[config.mk]
export PLATFORM = asap7
export DESIGN_NAME = can_wb_reg_bridge
export DESIGN_NICKNAME = d
export VERILOG_FILES = /design/src/rtl/can_wb_reg_bridge.sv
export SDC_FILE = /design/constraint.sdc
export NUM_CORES = 1
export LEC_CHECK = 0
export BUFFER_PORTS_ARGS = -buffer_cell BUFx2_ASAP7_75t_R
export CORE_MARGIN = 1
export CORE_UTILIZATION = 40
export CORNER = BC
export CTS_CLUSTER_DIAMETER = 40
export CTS_CLUSTER_SIZE = 20
export DETAILED_ROUTE_END_ITERATION = 8
export HOLD_SLACK_MARGIN = 5.0
export PLACE_DENSITY = 0.66
export SYNTH_ARGS = -nofsm -noshare
export SYNTH_HDL_FRONTEND = slang
export SYNTH_SLANG_ARGS = --single-unit
export TNS_END_PERCENT = 20
[constraint.sdc]
# times in ps, capacitances in fF
create_clock -name clk -period 450 [get_ports clk]
set_clock_uncertainty 5 [all_clocks]
set_input_delay 22.5 -clock clk [delete_from_list [all_inputs] [get_ports clk]]
set_output_delay 22.5 -clock clk [all_outputs]
set_load 1 [all_outputs]
[src/rtl/can_wb_reg_bridge.sv]
// ---------------------------------------------------------------------------
// can_wb_reg_bridge
//
// Wishbone-classic slave front end for the CAN controller register file.
// It turns each host bus cycle into a single-cycle write strobe (reg_we) or
// read strobe (reg_re). The address and write data are latched so they stay
// stable while the register file uses them. Read data is captured at the end
// of the strobe cycle and returned with a one-cycle wb_ack_o.
//
// Access timeline with W = WAIT_STATES (edge 0 samples the request):
//   cycle 1+W : reg_we / reg_re   (only for addresses below NUM_REGS)
//   cycle 2+W : wb_ack_o, with wb_dat_o valid
//   An access therefore occupies at least 3+W cycles.
//
// Ports
//   clk, rst_n  : controller clock; asynchronous active-low reset
//   wb_cyc_i    : bus cycle valid
//   wb_stb_i    : strobe (ignored unless wb_cyc_i is also high)
//   wb_we_i     : 1 = write, 0 = read
//   wb_adr_i    : register address
//   wb_dat_i    : write data
//   wb_dat_o    : read data; holds its value until the next strobe cycle
//   wb_ack_o    : single-cycle acknowledge
//   reg_addr    : latched address to the register file
//   reg_wdata   : latched write data to the register file
//   reg_we      : one-cycle write strobe
//   reg_re      : one-cycle read strobe (triggers read-clear side effects)
//   reg_rdata   : combinational read data for reg_addr
// ---------------------------------------------------------------------------
module can_wb_reg_bridge #(
  parameter int ADDR_WIDTH  = 8,
  parameter int DATA_WIDTH  = 8,
  parameter int NUM_REGS    = 32,
  parameter int WAIT_STATES = 0
) (
  input  logic                  clk,
  input  logic                  rst_n,
  input  logic                  wb_cyc_i,
  input  logic                  wb_stb_i,
  input  logic                  wb_we_i,
  input  logic [ADDR_WIDTH-1:0] wb_adr_i,
  input  logic [DATA_WIDTH-1:0] wb_dat_i,
  output logic [DATA_WIDTH-1:0] wb_dat_o,
  output logic                  wb_ack_o,
  output logic [ADDR_WIDTH-1:0] reg_addr,
  output logic [DATA_WIDTH-1:0] reg_wdata,
  output logic                  reg_we,
  output logic                  reg_re,
  input  logic [DATA_WIDTH-1:0] reg_rdata
);

  typedef enum logic [1:0] {
    IDLE   = 2'd0,
    WAIT   = 2'd1,
    STROBE = 2'd2,
    ACK    = 2'd3
  } state_t;

  // The counter is preloaded with W-1, so WAIT lasts exactly W cycles.
  localparam int              WAIT_LOAD_I = (WAIT_STATES > 0) ? WAIT_STATES - 1 : 0;
  localparam logic [3:0]      WAIT_LOAD   = WAIT_LOAD_I[3:0];
  // One extra bit lets NUM_REGS = 2**ADDR_WIDTH be represented.
  localparam logic [ADDR_WIDTH:0] NUM_REGS_W = (ADDR_WIDTH + 1)'(NUM_REGS);

  state_t                 state_q, state_d;
  logic [3:0]             cnt_q, cnt_d;
  logic                   we_q, we_d;
  logic                   mapped_q, mapped_d;
  logic [ADDR_WIDTH-1:0]  addr_d;
  logic [DATA_WIDTH-1:0]  wdata_d;
  logic [DATA_WIDTH-1:0]  dat_d;
  logic                   reg_we_d, reg_re_d, ack_d;

  logic req;
  logic adr_mapped;

  assign req        = wb_cyc_i & wb_stb_i;
  assign adr_mapped = ({1'b0, wb_adr_i} < NUM_REGS_W);

  // -------------------------------------------------------------------------
  // State register
  // -------------------------------------------------------------------------
  // NOTE: clocked blocks use non-blocking (<=) assignments so that every
  // flop samples values from before the edge, whatever the block order.
  always_ff @(posedge clk or negedge rst_n) begin
    if (!rst_n) state_q <= IDLE;
    else        state_q <= state_d;
  end

  // -------------------------------------------------------------------------
  // Next-state logic
  // -------------------------------------------------------------------------
  // NOTE: each combinational block assigns a default to every signal first.
  // Without the default, a path that skips the assignment would infer a latch.
  always_comb begin
    state_d = state_q;
    unique case (state_q)
      IDLE: begin
        if (req) state_d = (WAIT_STATES > 0) ? WAIT : STROBE;
      end
      WAIT: begin
        if (!wb_cyc_i)        state_d = IDLE;   // master gave up: no strobe
        else if (cnt_q == '0) state_d = STROBE;
      end
      // The strobe is already committed here. Only the ack depends on cyc.
      STROBE:  state_d = wb_cyc_i ? ACK : IDLE;
      ACK:     state_d = IDLE;
      default: state_d = IDLE;
    endcase
  end

  // -------------------------------------------------------------------------
  // Output / datapath next values (registered below)
  // -------------------------------------------------------------------------
  always_comb begin
    addr_d   = reg_addr;
    wdata_d  = reg_wdata;
    we_d     = we_q;
    mapped_d = mapped_q;
    cnt_d    = cnt_q;
    dat_d    = wb_dat_o;

    unique case (state_q)
      IDLE: begin
        if (req) begin
          addr_d   = wb_adr_i;
          wdata_d  = wb_dat_i;
          we_d     = wb_we_i;
          mapped_d = adr_mapped;
          cnt_d    = WAIT_LOAD;
        end
      end
      WAIT: begin
        if (cnt_q != '0) cnt_d = cnt_q - 4'd1;
      end
      STROBE: begin
        // Capture read data for mapped reads only. Writes and unmapped
        // accesses return zero.
        dat_d = (!we_q && mapped_q) ? reg_rdata : '0;
      end
      default: ;
    endcase

    // The strobes are registered, so they are decoded from the state being
    // entered. We_d and mapped_d already select between the live bus fields
    // (coming from IDLE) and the latched copies (coming from WAIT).
    reg_we_d = (state_d == STROBE) &&  we_d && mapped_d;
    reg_re_d = (state_d == STROBE) && !we_d && mapped_d;
    ack_d    = (state_d == ACK);
  end

  // -------------------------------------------------------------------------
  // Output and datapath registers
  // -------------------------------------------------------------------------
  always_ff @(posedge clk or negedge rst_n) begin
    if (!rst_n) begin
      cnt_q     <= '0;
      we_q      <= 1'b0;
      mapped_q  <= 1'b0;
      reg_addr  <= '0;
      reg_wdata <= '0;
      wb_dat_o  <= '0;
      reg_we    <= 1'b0;
      reg_re    <= 1'b0;
      wb_ack_o  <= 1'b0;
    end else begin
      cnt_q     <= cnt_d;
      we_q      <= we_d;
      mapped_q  <= mapped_d;
      reg_addr  <= addr_d;
      reg_wdata <= wdata_d;
      wb_dat_o  <= dat_d;
      reg_we    <= reg_we_d;
      reg_re    <= reg_re_d;
      wb_ack_o  <= ack_d;
    end
  end

endmodule

# ---- After elaboration in Yosys (flattened, before gate mapping)
# Cells that the tools add are included.
dict set report word_totals {
  register_bits 35
  inputBits 29
  out_inout_bits 27
  elab_cells 46
}
dict set report classes {
  addsub 1
  magnitude_cmp 1
  n_eq_ne 7
  mux 13
  bitwise_logic 1
  reduce_logical 13
}
# op count
set ops {}
lappend ops {{2-bit equality test, second input constant} 4}
lappend ops {{8-bit by 6-bit less-than comparator with 1-bit output, second input constant} 1}
lappend ops {{2-bit 2-to-1 mux} 4}
lappend ops {{4-bit 2-to-1 mux} 2}
lappend ops {{8-bit 2-to-1 mux} 1}
lappend ops {{2-bit one-hot mux with 4 select lines} 1}
lappend ops {{4-bit one-hot mux with 2 select lines} 1}
lappend ops {{1-bit logical AND} 5}
lappend ops {{4-bit logical NOT} 1}
lappend ops {{1-bit 2-to-1 mux} 4}
lappend ops {{2-bit inequality test, second input constant} 2}
lappend ops {{4-bit nonzero test} 1}
lappend ops {{4-bit by 1-bit subtractor with 4-bit output, second input constant} 1}
lappend ops {{3-bit AND reduction} 1}
lappend ops {{2-bit by 1-bit equality test with 1-bit output, second input constant} 1}
lappend ops {{1-bit logical NOT} 2}
lappend ops {{2-bit logical NOT} 1}
lappend ops {{2-bit AND reduction} 1}
lappend ops {{2-bit nonzero test} 1}
lappend ops {{1-bit AND} 1}

# ---- Longest topological paths before layout
# Gate-level depths: netlist (run 1).
dict set report logic_depth {
  depth_word 7
  ltp_mapped 6
  mapped_depth_nobuf 5
}

# ---- Worst setup path after synthesis (run 1)
# No wires, ideal clock.
dict set report synth_path {
  path_type {register -> register}
  from {reg state_q[0]}
  to {reg reg_re}
  setup_ps 14.8
  arrival_ps 140.4
  required_ps 430.2
  slack_ps 289.9
  stages_incl_launch_ff 6
  path_buffers 2
  period_less_slack_ps 160.1
  path_cell_list {DFFASRHQNx1 -> BUFx6f -> AND4x2 -> BUFx6f -> OA21x2 -> AND3x2}
}
dict set report synth_via {
  elab_cells_between_ends 14
  classes_between {eq/ne: 4; mux: 6; reduce/logical: 4}
}
# element line
set synth_lines {}
lappend synth_lines {{from (decl)} 65} ;# state_t state_q, state_d;
lappend synth_lines {{from (signal assigned)} 87} ;# else state_q <= state_d;
lappend synth_lines {{2-bit logical NOT} 123} ;# unique case (state_q)
lappend synth_lines {{1-bit 2-to-1 mux} 123}
lappend synth_lines {{named net mapped_d} 68} ;# logic mapped_q, mapped_d;
lappend synth_lines {{1-bit logical AND} 148} ;# reg_re_d = (state_d == STROBE) && !we_d && mapped_d;
lappend synth_lines {{named net reg_re_d} 72} ;# logic reg_we_d, reg_re_d, ack_d;
lappend synth_lines {{to (signal assigned)} 174} ;# reg_re <= reg_re_d;
lappend synth_lines {{to (decl)} 48} ;# output logic reg_re,
# The timed path passes the listed nets, and every way through them passes these cells.
# A chain may end at the register's enable or synchronous reset.

# ---- Worst setup path in the final report (run 1)
dict set report layout_path {
  from {reg state_q[0]}
  to {reg reg_we}
}
dict set report layout_via {
  elab_cells_between_ends 13
  classes_between {eq/ne: 4; mux: 6; reduce/logical: 3}
}
# element line
set layout_lines {}
lappend layout_lines {{2-bit logical NOT} 123}
lappend layout_lines {{1-bit 2-to-1 mux} 123}
lappend layout_lines {{named net we_d} 67} ;# logic we_q, we_d;
lappend layout_lines {{1-bit logical AND (2 in series)} 147} ;# reg_we_d = (state_d == STROBE) && we_d && mapped_d;
lappend layout_lines {{named net reg_we_d} 72}
lappend layout_lines {{to (signal assigned)} 173} ;# reg_we <= reg_we_d;
lappend layout_lines {{to (decl)} 47} ;# output logic reg_we,
# The timed path passes the listed nets, and every way through them passes these cells.

==> impl_metrics.py, run 1 <==
metrics = {
    "worst_setup_path": {
        "crit_path_start_kind": "flip-flop",
        "r2r-start": "state_q[0]",
        "cp_num_buf_inv": 1,
        "worst_path_max_delay_cell": "AND4x2",
        "crit_type": "flip-flop to flip-flop",
        "reg2reg_slack_ps": 213,
        "worst_setup_path_end_kind": "flip-flop",
        "cp.required_ps": 470,
        "worstPathArrival_ps": 257,
        "crit_cells": 5,
        "r2r_end": "reg_we",
        "crit_chain": "AND4x2, NAND2x1, OA21x2, INVx1, AND3x2",
        "slowest_delay_ps": 78,
        "crit_family": "simple AND/OR/NAND/NOR gates",
        "worstSetupStartpoint": "state_q[0]",
        "crit_fanout": 39,
        "rr_worst_depth": 5,
    },
    "finish": {
        "final_nets": 319,
        "syn_to_final_growth_pct": 48.5,
        "n_antenna_cell": 0,
        "drive_gt1_frac": 0.440,
    },
    "run": {
        "cap_viol_max_count": 0,
    },
    "detailed_routing": {
        "drc": 0,
        "antenna_left": 0,
        "vias_per_cell": 5.14,
        "dr.pass1.iters": 2,
        "drt-initial-drc-count": 26,
        "routed-via-count": 1773,
        "wire_per_inst_microns": 1.28,
        "drt-total-wl_microns": 440,
    },
    "yosys": {
        "synthArstFlopShare": 1.00,
        "yosysWarnings": 1,
        "synth-main-ff-cell": "DFFASRHQNx1",
        "synth_area_sq_um": 22.6,
        "yosys_register_bits": 35,
        "synth_top_area_cell": "DFFASRHQNx1",
        "synthCells": 148,
        "yosysSeqAreaShare": 0.586,
        "netlist.area_leader.share": 0.586,
        "synth.area.top_cells": "DFFASRHQNx1 (59%), AO21x1 (7.7%), INVx1 (6.4%)",
        "ys_types": 19,
        "avgSynthCellArea_sq_um": 0.153,
    },
    "floorplan": {
        "die_h_microns": 9.52,
        "start_util": 0.417,
        "rows": 27,
        "ioPinCount": 56,
        "core_sq_um": 54.3,
        "die_w_microns": 9.52,
        "die-area_sq_um": 90.6,
    },
    "grt": {
        "grt_overflow": 0,
        "track_usage": 0.0654,
        "grt_pass1_vias": 1751,
        "grt_max_degree": 40,
        "grt_pass1_wl_microns": 747,
    },
    "clocking": {
        "cts_tree": "built",
        "cts_setup_buffers": 0,
        "path_clk_slew_ps": 24,
        "clock-sinks": 35,
        "clk_path_buf_depth": 2,
        "htreeDepth": 2,
        "numCtsBuffers": 5,
        "clk_latency_ps": 38,
        "cts-root-buf": "BUFx2",
    },
    "outcome": {
        "status": "completed",
    },
    "placement": {
        "place_hpwl_microns": 303,
        "gp_congestion": 0.508,
        "dpl_worst_slack_ps": 226,
        "portBuffers": 55,
    },
    "sta": {
        "final_max_slew_viol_count": 0,
        "rsz0062_at_grt": "no",
        "final_hold_viol_count": 0,
        "post-route-period-util": 0.526,
        "finalSetupViolations": 0,
        "relSlewSlack": 0.543,
        "setup_slack_ps": 213,
        "fin_tns_setup_ps": 0,
        "tightest_slew_ps": 146,
        "timing.final.crit_period_ps": 237,
        "max_freq_mhz": 4220,
    },
    "power_and_ir_drop": {
        "total_leakage_power_uw": 0.0144,
        "cellPowerDensity_mw_per_mm2": 11700,
        "peakVddDrop_mv": 2.51,
    },
    "worst_hold_path": {
        "min-delay-path-class": "input pin to async pin",
    },
}
-- final cells by class --
class                           instances  area, sq um
Timing Repair Buffer                  106         7.73
Fill cell                             331         20.7
Multi-Input combinational cell         74         7.20
Inverter                               33         1.44
Clock buffer                            7        0.773
Tap cell                               54         1.57
Tie cell                               35         1.53
Clock inverter                          1       0.0729
Sequential cell                        35         13.3
-- flip-flops by register name, indices dropped and copies added, names as in the netlist --
name       count
wb_dat_o       8
state_q        2
wb_ack_o       1
reg_we         1
we_q           1
reg_addr       8
cnt_q          4
reg_wdata      8
reg_re         1
mapped_q       1
-- cell usage after synthesis (2+ instances only) --
master,number
NOR2x1,15
NAND2x1,4
AND2x2,5
OA21x2,6
BUFx6f,4
AO21x1,20
AND3x2,2
AND3x1,5
OR3x1,3
DFFASRHQNx1,35
INVx1,33
AOI21x1,2
AO22x1,8
-- power breakdown --
group	switching, uW	internal, uW
combinational	65.2	80.8
sequential	23.2	143
clock	39.3	41.1
-- metrics by stage --
step	cell area, sq um	total power (uW)	utilization	cells	hold WS [ps]
floorplan	24.1	262	-	182	0.597
global placement	29.0	305	0.534	286	31.0
detailed placement	29.0	306	0.534	286	31.3
CTS	33.6	395	0.618	345	8.50
global route	33.6	409	0.618	345	7.56
finish	33.6	392	0.618	345	5.21
-- routing by layer --
metal	GRT usage	routed length (microns)	up-vias
M1	-	-	714
M2	0.133	150	926
M3	0.132	220	89
M4	0.0234	36	44
M5	0.0331	32	0
M6	0	0	0
M7	0	0	-
-- worst max path at each step --
stage             end  slack [ps]
6_report       reg_we         213
5_1_grt        reg_we         213
4_1_cts        reg_we         223
3_5_place_dp   reg_we         226
3_3_place_gp   reg_we         229
2_1_floorplan  reg_re         290
-- cell families (layout without fill, tap and decap cells) --
| group | count (synthesis) | after routing | share of synthesized area |
|---|---|---|---|
| simple gates | 37 | 37 | 0.149 |
| other cells | 1 | 35 | 0.00193 |
| compound gates | 37 | 37 | 0.169 |
| flops | 35 | 35 | 0.586 |
| buf+inv | 38 | 147 | 0.0934 |
-- cells in the final DEF (no fill, tap or decap), drive strengths merged --
| cell type | instances |
|---|---|
| BUF | 113 |
| DFFASRHQN | 35 |
| TIEHI | 35 |
| INV | 34 |
| AO21 | 20 |
| NOR2 | 15 |
| AO22 | 8 |
| AND3 | 7 |
| OA21 | 6 |
| AND2 | 5 |
| NAND2 | 4 |
| OR3 | 3 |
| AOI21 | 2 |
| AND4 | 2 |
| AOI211 | 1 |
| NOR3 | 1 |
-- timing repair --
item                      CTS  global route
hold endpoints to repair   65             0
hold buffers               51             0
gates resized for setup     0             0
No activity file was read; power rests on OpenSTA's default activity.
==> run 2: changes to the inputs <==
--- a/config.mk
+++ b/config.mk
@@ -5,6 +5,7 @@
 export SDC_FILE = /design/constraint.sdc
 export NUM_CORES = 1
 export LEC_CHECK = 0
+export ABC_AREA = 1
 export BUFFER_PORTS_ARGS = -buffer_cell BUFx2_ASAP7_75t_R
 export CORE_MARGIN = 1
 export CORE_UTILIZATION = 40
@@ -13,7 +14,7 @@
 export CTS_CLUSTER_SIZE = 20
 export DETAILED_ROUTE_END_ITERATION = 8
 export HOLD_SLACK_MARGIN = 5.0
-export PLACE_DENSITY = 0.66
+export PLACE_DENSITY = 0.68
 export SYNTH_ARGS = -nofsm -noshare
 export SYNTH_HDL_FRONTEND = slang
 export SYNTH_SLANG_ARGS = --single-unit
==> constraint.sdc (replaced) <==
# times in ps, capacitances in fF
create_clock -name clk -period 190 [get_ports clk]
set_clock_uncertainty 5 [all_clocks]
set_input_delay 9.5 -clock clk [delete_from_list [all_inputs] [get_ports clk]]
set_output_delay 9.5 -clock clk [all_outputs]
set_load 1 [all_outputs]
==> impl_metrics.py, run 2 <==
metrics = {
    "yosys": {
        "synth-main-ff-cell": "DFFASRHQNx1",
        "synthCells": 164,
        "synth_common_cells": "INVx1 (37), DFFASRHQNx1 (35), AO21x1 (25)",
        "yosys_register_bits": 35,
        "synth.most_common_cell": "INVx1",
        "synth_top_area_cell": "DFFASRHQNx1",
        "ys_types": 23,
        "yosysWarnings": 1,
        "yosysSeqAreaShare": 0.555,
        "netlist.area_leader.share": 0.555,
        "avgSynthCellArea_sq_um": 0.146,
        "synth.area.top_cells": "DFFASRHQNx1 (56%), AO21x1 (9.2%), INVx1 (6.8%)",
        "synth_area_sq_um": 23.9,
        "synthArstFlopShare": 1.00,
    },
    "grt": {
        "grt.m4_usage": 0.0198,
        "grt_pass1_vias": 2042,
        "grt_pass1_wl_microns": 812,
        "grt_overflow": 0,
        "busiest_layer": "M3",
        "grtUsagem2": 0.122,
        "use_m3": 0.136,
        "track_usage": 0.0656,
        "grt_max_degree": 36,
    },
    "finish": {
        "n_antenna_cell": 0,
        "syn_to_final_growth_pct": 54.8,
        "top_regs": "reg_addr x8, reg_wdata x8, wb_dat_o x8",
        "mostFrequentLayoutCell": "BUFx2",
        "final_nets": 362,
        "postLayoutCellArea_sq_um": 37.0,
        "layout_common_cells": "BUFx2 (134), INVx1 (37), DFFASRHQNx1 (35), TIEHIx1 (35), AO21x1 (25)",
        "drive_gt1_frac": 0.509,
    },
    "detailed_routing": {
        "drc": 0,
        "routed-via-count": 1950,
        "drt-initial-drc-count": 16,
        "wire_per_inst_microns": 1.20,
        "vias_per_cell": 5.00,
        "dr.pass1.iters": 4,
        "antenna_left": 0,
        "drt-total-wl_microns": 467,
    },
    "sta": {
        "fin_tns_setup_ps": 0,
        "timing.final.crit_period_ps": 183,
        "hold_slack_ps": 3.96,
        "setup_slack_ps": 6.79,
        "rsz0062_at_grt": "no",
        "relSlewSlack": 0.646,
        "post-route-period-util": 0.964,
        "tightest_slew_ps": 113,
        "finalSetupViolations": 0,
        "max_freq_mhz": 5460,
        "final_max_slew_viol_count": 0,
        "final_hold_viol_count": 0,
    },
    "clocking": {
        "clk_latency_ps": 38,
        "numCtsBuffers": 5,
        "clock-sinks": 35,
        "cts_tree": "built",
        "path_clk_slew_ps": 23,
        "clk_path_buf_depth": 2,
        "htreeDepth": 2,
        "cts_setup_buffers": 0,
        "cts-root-buf": "BUFx2",
    },
    "floorplan": {
        "ioPinCount": 56,
        "die_h_microns": 9.73,
        "core_sq_um": 58.0,
        "start_util": 0.412,
        "die-area_sq_um": 94.7,
        "die_w_microns": 9.73,
        "rows": 28,
    },
    "worst_setup_path": {
        "worstPathArrival_ps": 204,
        "worst_path_max_delay_cell": "DFFASRHQNx1",
        "crit_chain": "NAND2x2, OR2x6, INVx3, BUFx3, AO21x1, BUFx2",
        "slowest_delay_ps": 63,
        "worst_setup_path_end_kind": "flip-flop",
        "crit_fanout": 20,
        "crit_path_start_kind": "flip-flop",
        "crit_type": "flip-flop to flip-flop",
        "cp.required_ps": 211,
    },
    "placement": {
        "place_hpwl_microns": 312,
        "gp_congestion": 0.523,
        "dpl_worst_slack_ps": 22.5,
        "portBuffers": 55,
        "dpl-instance-area_sq_um": 30.7,
    },
    "run": {
        "cap_viol_max_count": 0,
    },
    "power_and_ir_drop": {
        "total_leakage_power_uw": 0.0178,
        "peakVddDrop_mv": 6.19,
        "cellPowerDensity_mw_per_mm2": 27200,
        "p_total_uw": 1010,
    },
    "outcome": {
        "status": "completed",
    },
    "worst_hold_path": {
        "min-delay-path-class": "input pin to async pin",
    },
}
-- run 2: cell types whose count changed in the layout (fill, tap and decap cells not counted), sizes merged, moves of 3 or more --
cell	delta
BUF	+26
AND2	+13
AO22	-8
NOR2	-7
INV	+6
OAI21	+6
AO21	+5
NAND2	+4
OA21	-3
-- run 2: final cells by class --
class | instances | area (sq um)
inverter | 39 | 1.75
multi-input combinational | 85 | 8.30
clock inverter | 1 | 0.0729
clock buffer | 7 | 0.773
fill | 328 | 21.0
tie | 35 | 1.53
tap | 56 | 1.63
sequential | 35 | 13.3
timing repair buffer | 132 | 9.67
-- run 2: power by group --
part	switching (uW)	internal, uW
Sequential	34.0	321
Clock	94.4	97.3
Combinational	210	249
Total	338	667
-- run 2: final timing paths --
| check | startpoint | to | slack (ps) | depth (start not counted) |
|---|---|---|---|---|
| min in group clk | wb_adr_i[6] | mapped_q | 9 | 5 |
| hold / removal | rst_n | wb_dat_o[4] | 4 | 3 |
| max in group asynchronous | rst_n | reg_wdata[1] | 151 | 3 |
| setup / recovery | state_q[1] | reg_wdata[0] | 7 | 6 |
| setup reg to reg | state_q[1] | reg_wdata[0] | 7 | 6 |
| hold reg to reg | cnt_q[3] | cnt_q[3] | 32 | 1 |
-- run 2: layer usage --
| layer | part of all wire | vias to the layer above | routed length, microns |
|---|---|---|---|
| M1 | - | 798 | - |
| M2 | 0.35 | 1010 | 165 |
| M3 | 0.49 | 99 | 228 |
| M4 | 0.062 | 43 | 29 |
| M5 | 0.092 | 0 | 43 |
| M6 | 0 | 0 | 0 |
| M7 | 0 | - | 0 |
-- run 2: through the flow --
step                      cells  utilization
after floorplan             198            -
after global placement      308        0.530
after detailed placement    308        0.530
after CTS                   390        0.638
after global routing        390        0.638
final                       390        0.638
-- run 2: critical path: cells and delay by family, from the launching register on --
| kind | cells | cell delay, ps |
|---|---|---|
| flops | 1 | 63 |
| buf+inv | 3 | 43 |
| simple gates | 2 | 39 |
| compound gates | 1 | 17 |
-- run 2: what timing repair did --
item                                   CTS  global route
hold buffers                            74             0
endpoints found under the hold margin   66             0
resized for setup                        0             0
-- run 2: kinds of logic after synthesis --
family / count (synthesis) / synth area share
AOI/OAI and AO/OA: 38 / 0.153
buffers and inverters: 43 / 0.0958
DFF: 35 / 0.555
other: 1 / 0.00183
and+or+nand+nor: 47 / 0.194
==> run 3: changes to the inputs <==
--- a/config.mk
+++ b/config.mk
@@ -10,11 +10,10 @@
 export CORE_MARGIN = 1
 export CORE_UTILIZATION = 40
 export CORNER = BC
-export CTS_CLUSTER_DIAMETER = 40
 export CTS_CLUSTER_SIZE = 20
 export DETAILED_ROUTE_END_ITERATION = 8
 export HOLD_SLACK_MARGIN = 5.0
-export PLACE_DENSITY = 0.68
+export PLACE_DENSITY = 0.65
 export SYNTH_ARGS = -nofsm -noshare
 export SYNTH_HDL_FRONTEND = slang
 export SYNTH_SLANG_ARGS = --single-unit
==> constraint.sdc (replaced) <==
# times in ps, capacitances in fF
create_clock -name clk -period 180 [get_ports clk]
set_clock_uncertainty 5 [all_clocks]
set_input_delay 9 -clock clk [delete_from_list [all_inputs] [get_ports clk]]
set_output_delay 9 -clock clk [all_outputs]
set_load 1 [all_outputs]
==> impl_metrics.py, run 3 (synthesis gave the netlist of run 2 again) <==
metrics = {
    "clocking": {
        "path_clk_slew_ps": 21,
        "htreeDepth": 2,
        "numCtsBuffers": 5,
        "cts_tree": "built",
        "cts-root-buf": "BUFx2",
        "clk_latency_ps": 37,
        "clk_path_buf_depth": 2,
        "clock-sinks": 35,
        "post_cts_resized": 0,
    },
    "grt": {
        "grt_pass1_vias": 2034,
        "grt_overflow": 0,
        "grt_pass1_wl_microns": 851,
        "grt_max_degree": 36,
        "track_usage": 0.0686,
    },
    "placement": {
        "dpl-instance-area_sq_um": 30.9,
        "place_hpwl_microns": 320,
        "portBuffers": 55,
        "gp_congestion": 0.522,
        "dpl_worst_slack_ps": 20.0,
        "placed_cells": 310,
    },
    "worst_setup_path": {
        "rr_worst_depth": 6,
        "worst_path_max_delay_cell": "DFFASRHQNx1",
        "crit_fanout": 20,
        "slowest_delay_ps": 51,
        "cp.required_ps": 200,
        "worstPathArrival_ps": 195,
        "crit_type": "flip-flop to flip-flop",
        "crit_path_start_kind": "flip-flop",
        "crit_chain": "NAND2x2, OR2x6, INVx3, BUFx3, AO21x1, BUFx2",
        "worst_setup_path_end_kind": "flip-flop",
    },
    "sta": {
        "post-route-period-util": 0.970,
        "rsz0062_at_grt": "no",
        "final_max_slew_viol_count": 0,
        "fin_tns_setup_ps": 0,
        "setup_slack_ps": 5.47,
        "tightest_slew_ps": 115,
        "timing.final.crit_period_ps": 175,
        "finalSetupViolations": 0,
        "relSlewSlack": 0.639,
        "final_hold_viol_count": 0,
        "max_freq_mhz": 5730,
    },
    "detailed_routing": {
        "antenna_left": 0,
        "dr.pass1.iters": 2,
        "wire_per_inst_microns": 1.23,
        "drt-total-wl_microns": 485,
        "routed-via-count": 1974,
        "drc": 0,
        "drt-initial-drc-count": 33,
        "vias_per_cell": 5.02,
    },
    "worst_hold_path": {
        "min-delay-path-class": "input pin to async pin",
    },
    "power_and_ir_drop": {
        "total_leakage_power_uw": 0.0180,
        "peakVddDrop_mv": 6.17,
        "cellPowerDensity_mw_per_mm2": 28300,
    },
    "floorplan": {
        "start_util": 0.412,
        "die_w_microns": 9.73,
        "core_sq_um": 58.0,
        "die_h_microns": 9.73,
        "ioPinCount": 56,
        "rows": 28,
        "die-area_sq_um": 94.7,
    },
    "finish": {
        "drive_gt1_frac": 0.513,
        "fin_util": 0.641,
        "syn_to_final_growth_pct": 55.5,
        "final_nets": 365,
        "mostFrequentLayoutCell": "BUFx2",
        "n_antenna_cell": 0,
        "layout_common_cells": "BUFx2 (136), INVx1 (37), DFFASRHQNx1 (35), TIEHIx1 (35), AO21x1 (25)",
        "final_cells": 393,
        "postLayoutCellArea_sq_um": 37.1,
        "top_regs": "reg_addr x8, reg_wdata x8, wb_dat_o x8",
    },
    "run": {
        "cap_viol_max_count": 0,
    },
    "outcome": {
        "status": "completed",
    },
}
## run 3: path summary, 6_finish.rpt
| kind | startpoint | to | slack (ps) |
|---|---|---|---|
| worst max-delay path | state_q[0] | reg_wdata[3] | 5 |
| max in group asynchronous | rst_n | cnt_q[1] | 139 |
| worst min register to register | cnt_q[3] | cnt_q[3] | 33 |
| min in group clk | reg_rdata[3] | wb_dat_o[3] | 10 |
| worst min-delay path | rst_n | wb_dat_o[4] | 6 |
| worst max register to register | state_q[0] | reg_wdata[3] | 5 |
## run 3: repair_timing
item / CTS / global route
endpoints found under the setup margin: 0 / 12
setup buffers: 0 / 1
endpoints found under the hold margin: 66 / 0
hold buffers: 74 / 0
## run 3: critical path, delay by kind of cell, from the launching register on
family | cells | cell delay (ps)
simple gates | 2 | 40
compound gates | 1 | 18
buf+inv | 3 | 44
flops | 1 | 51
## run 3: routing by layer
layer | global-route usage | vias up | routed length [microns]
M7 | 0 | - | 0
M6 | 0 | 0 | 0
M5 | 0.0396 | 2 | 40
M4 | 0.0253 | 52 | 35
M3 | 0.139 | 109 | 244
M2 | 0.132 | 1007 | 165
M1 | - | 804 | -
## run 3: stage by stage
stage / hold WS [ps] / power, uW
after floorplan: -12.9 / 678
after global placement: 18.7 / 791
after detailed placement: 18.9 / 793
after CTS: 7.74 / 1050
after global routing: 8.47 / 1090
final: 5.69 / 1050
## run 3: cell type report
type / instances / area [sq um]
Clock buffer: 8 / 0.744
Fill cell: 348 / 20.8
Inverter: 39 / 1.75
Multi-Input combinational cell: 85 / 8.30
Sequential cell: 35 / 13.3
Tap cell: 56 / 1.63
Tie cell: 35 / 1.53
Timing Repair Buffer: 135 / 9.93
## run 3: report_power, final
part / internal, uW / total [uW] / switching, uW / leakage, uW
logic: 270 / 499 / 229 / 0.0137
registers: 339 / 370 / 31.1 / 0.00379
clock network: 88.8 / 181 / 92.5 / 0.000533
total: 698 / 1050 / 353 / 0.0180
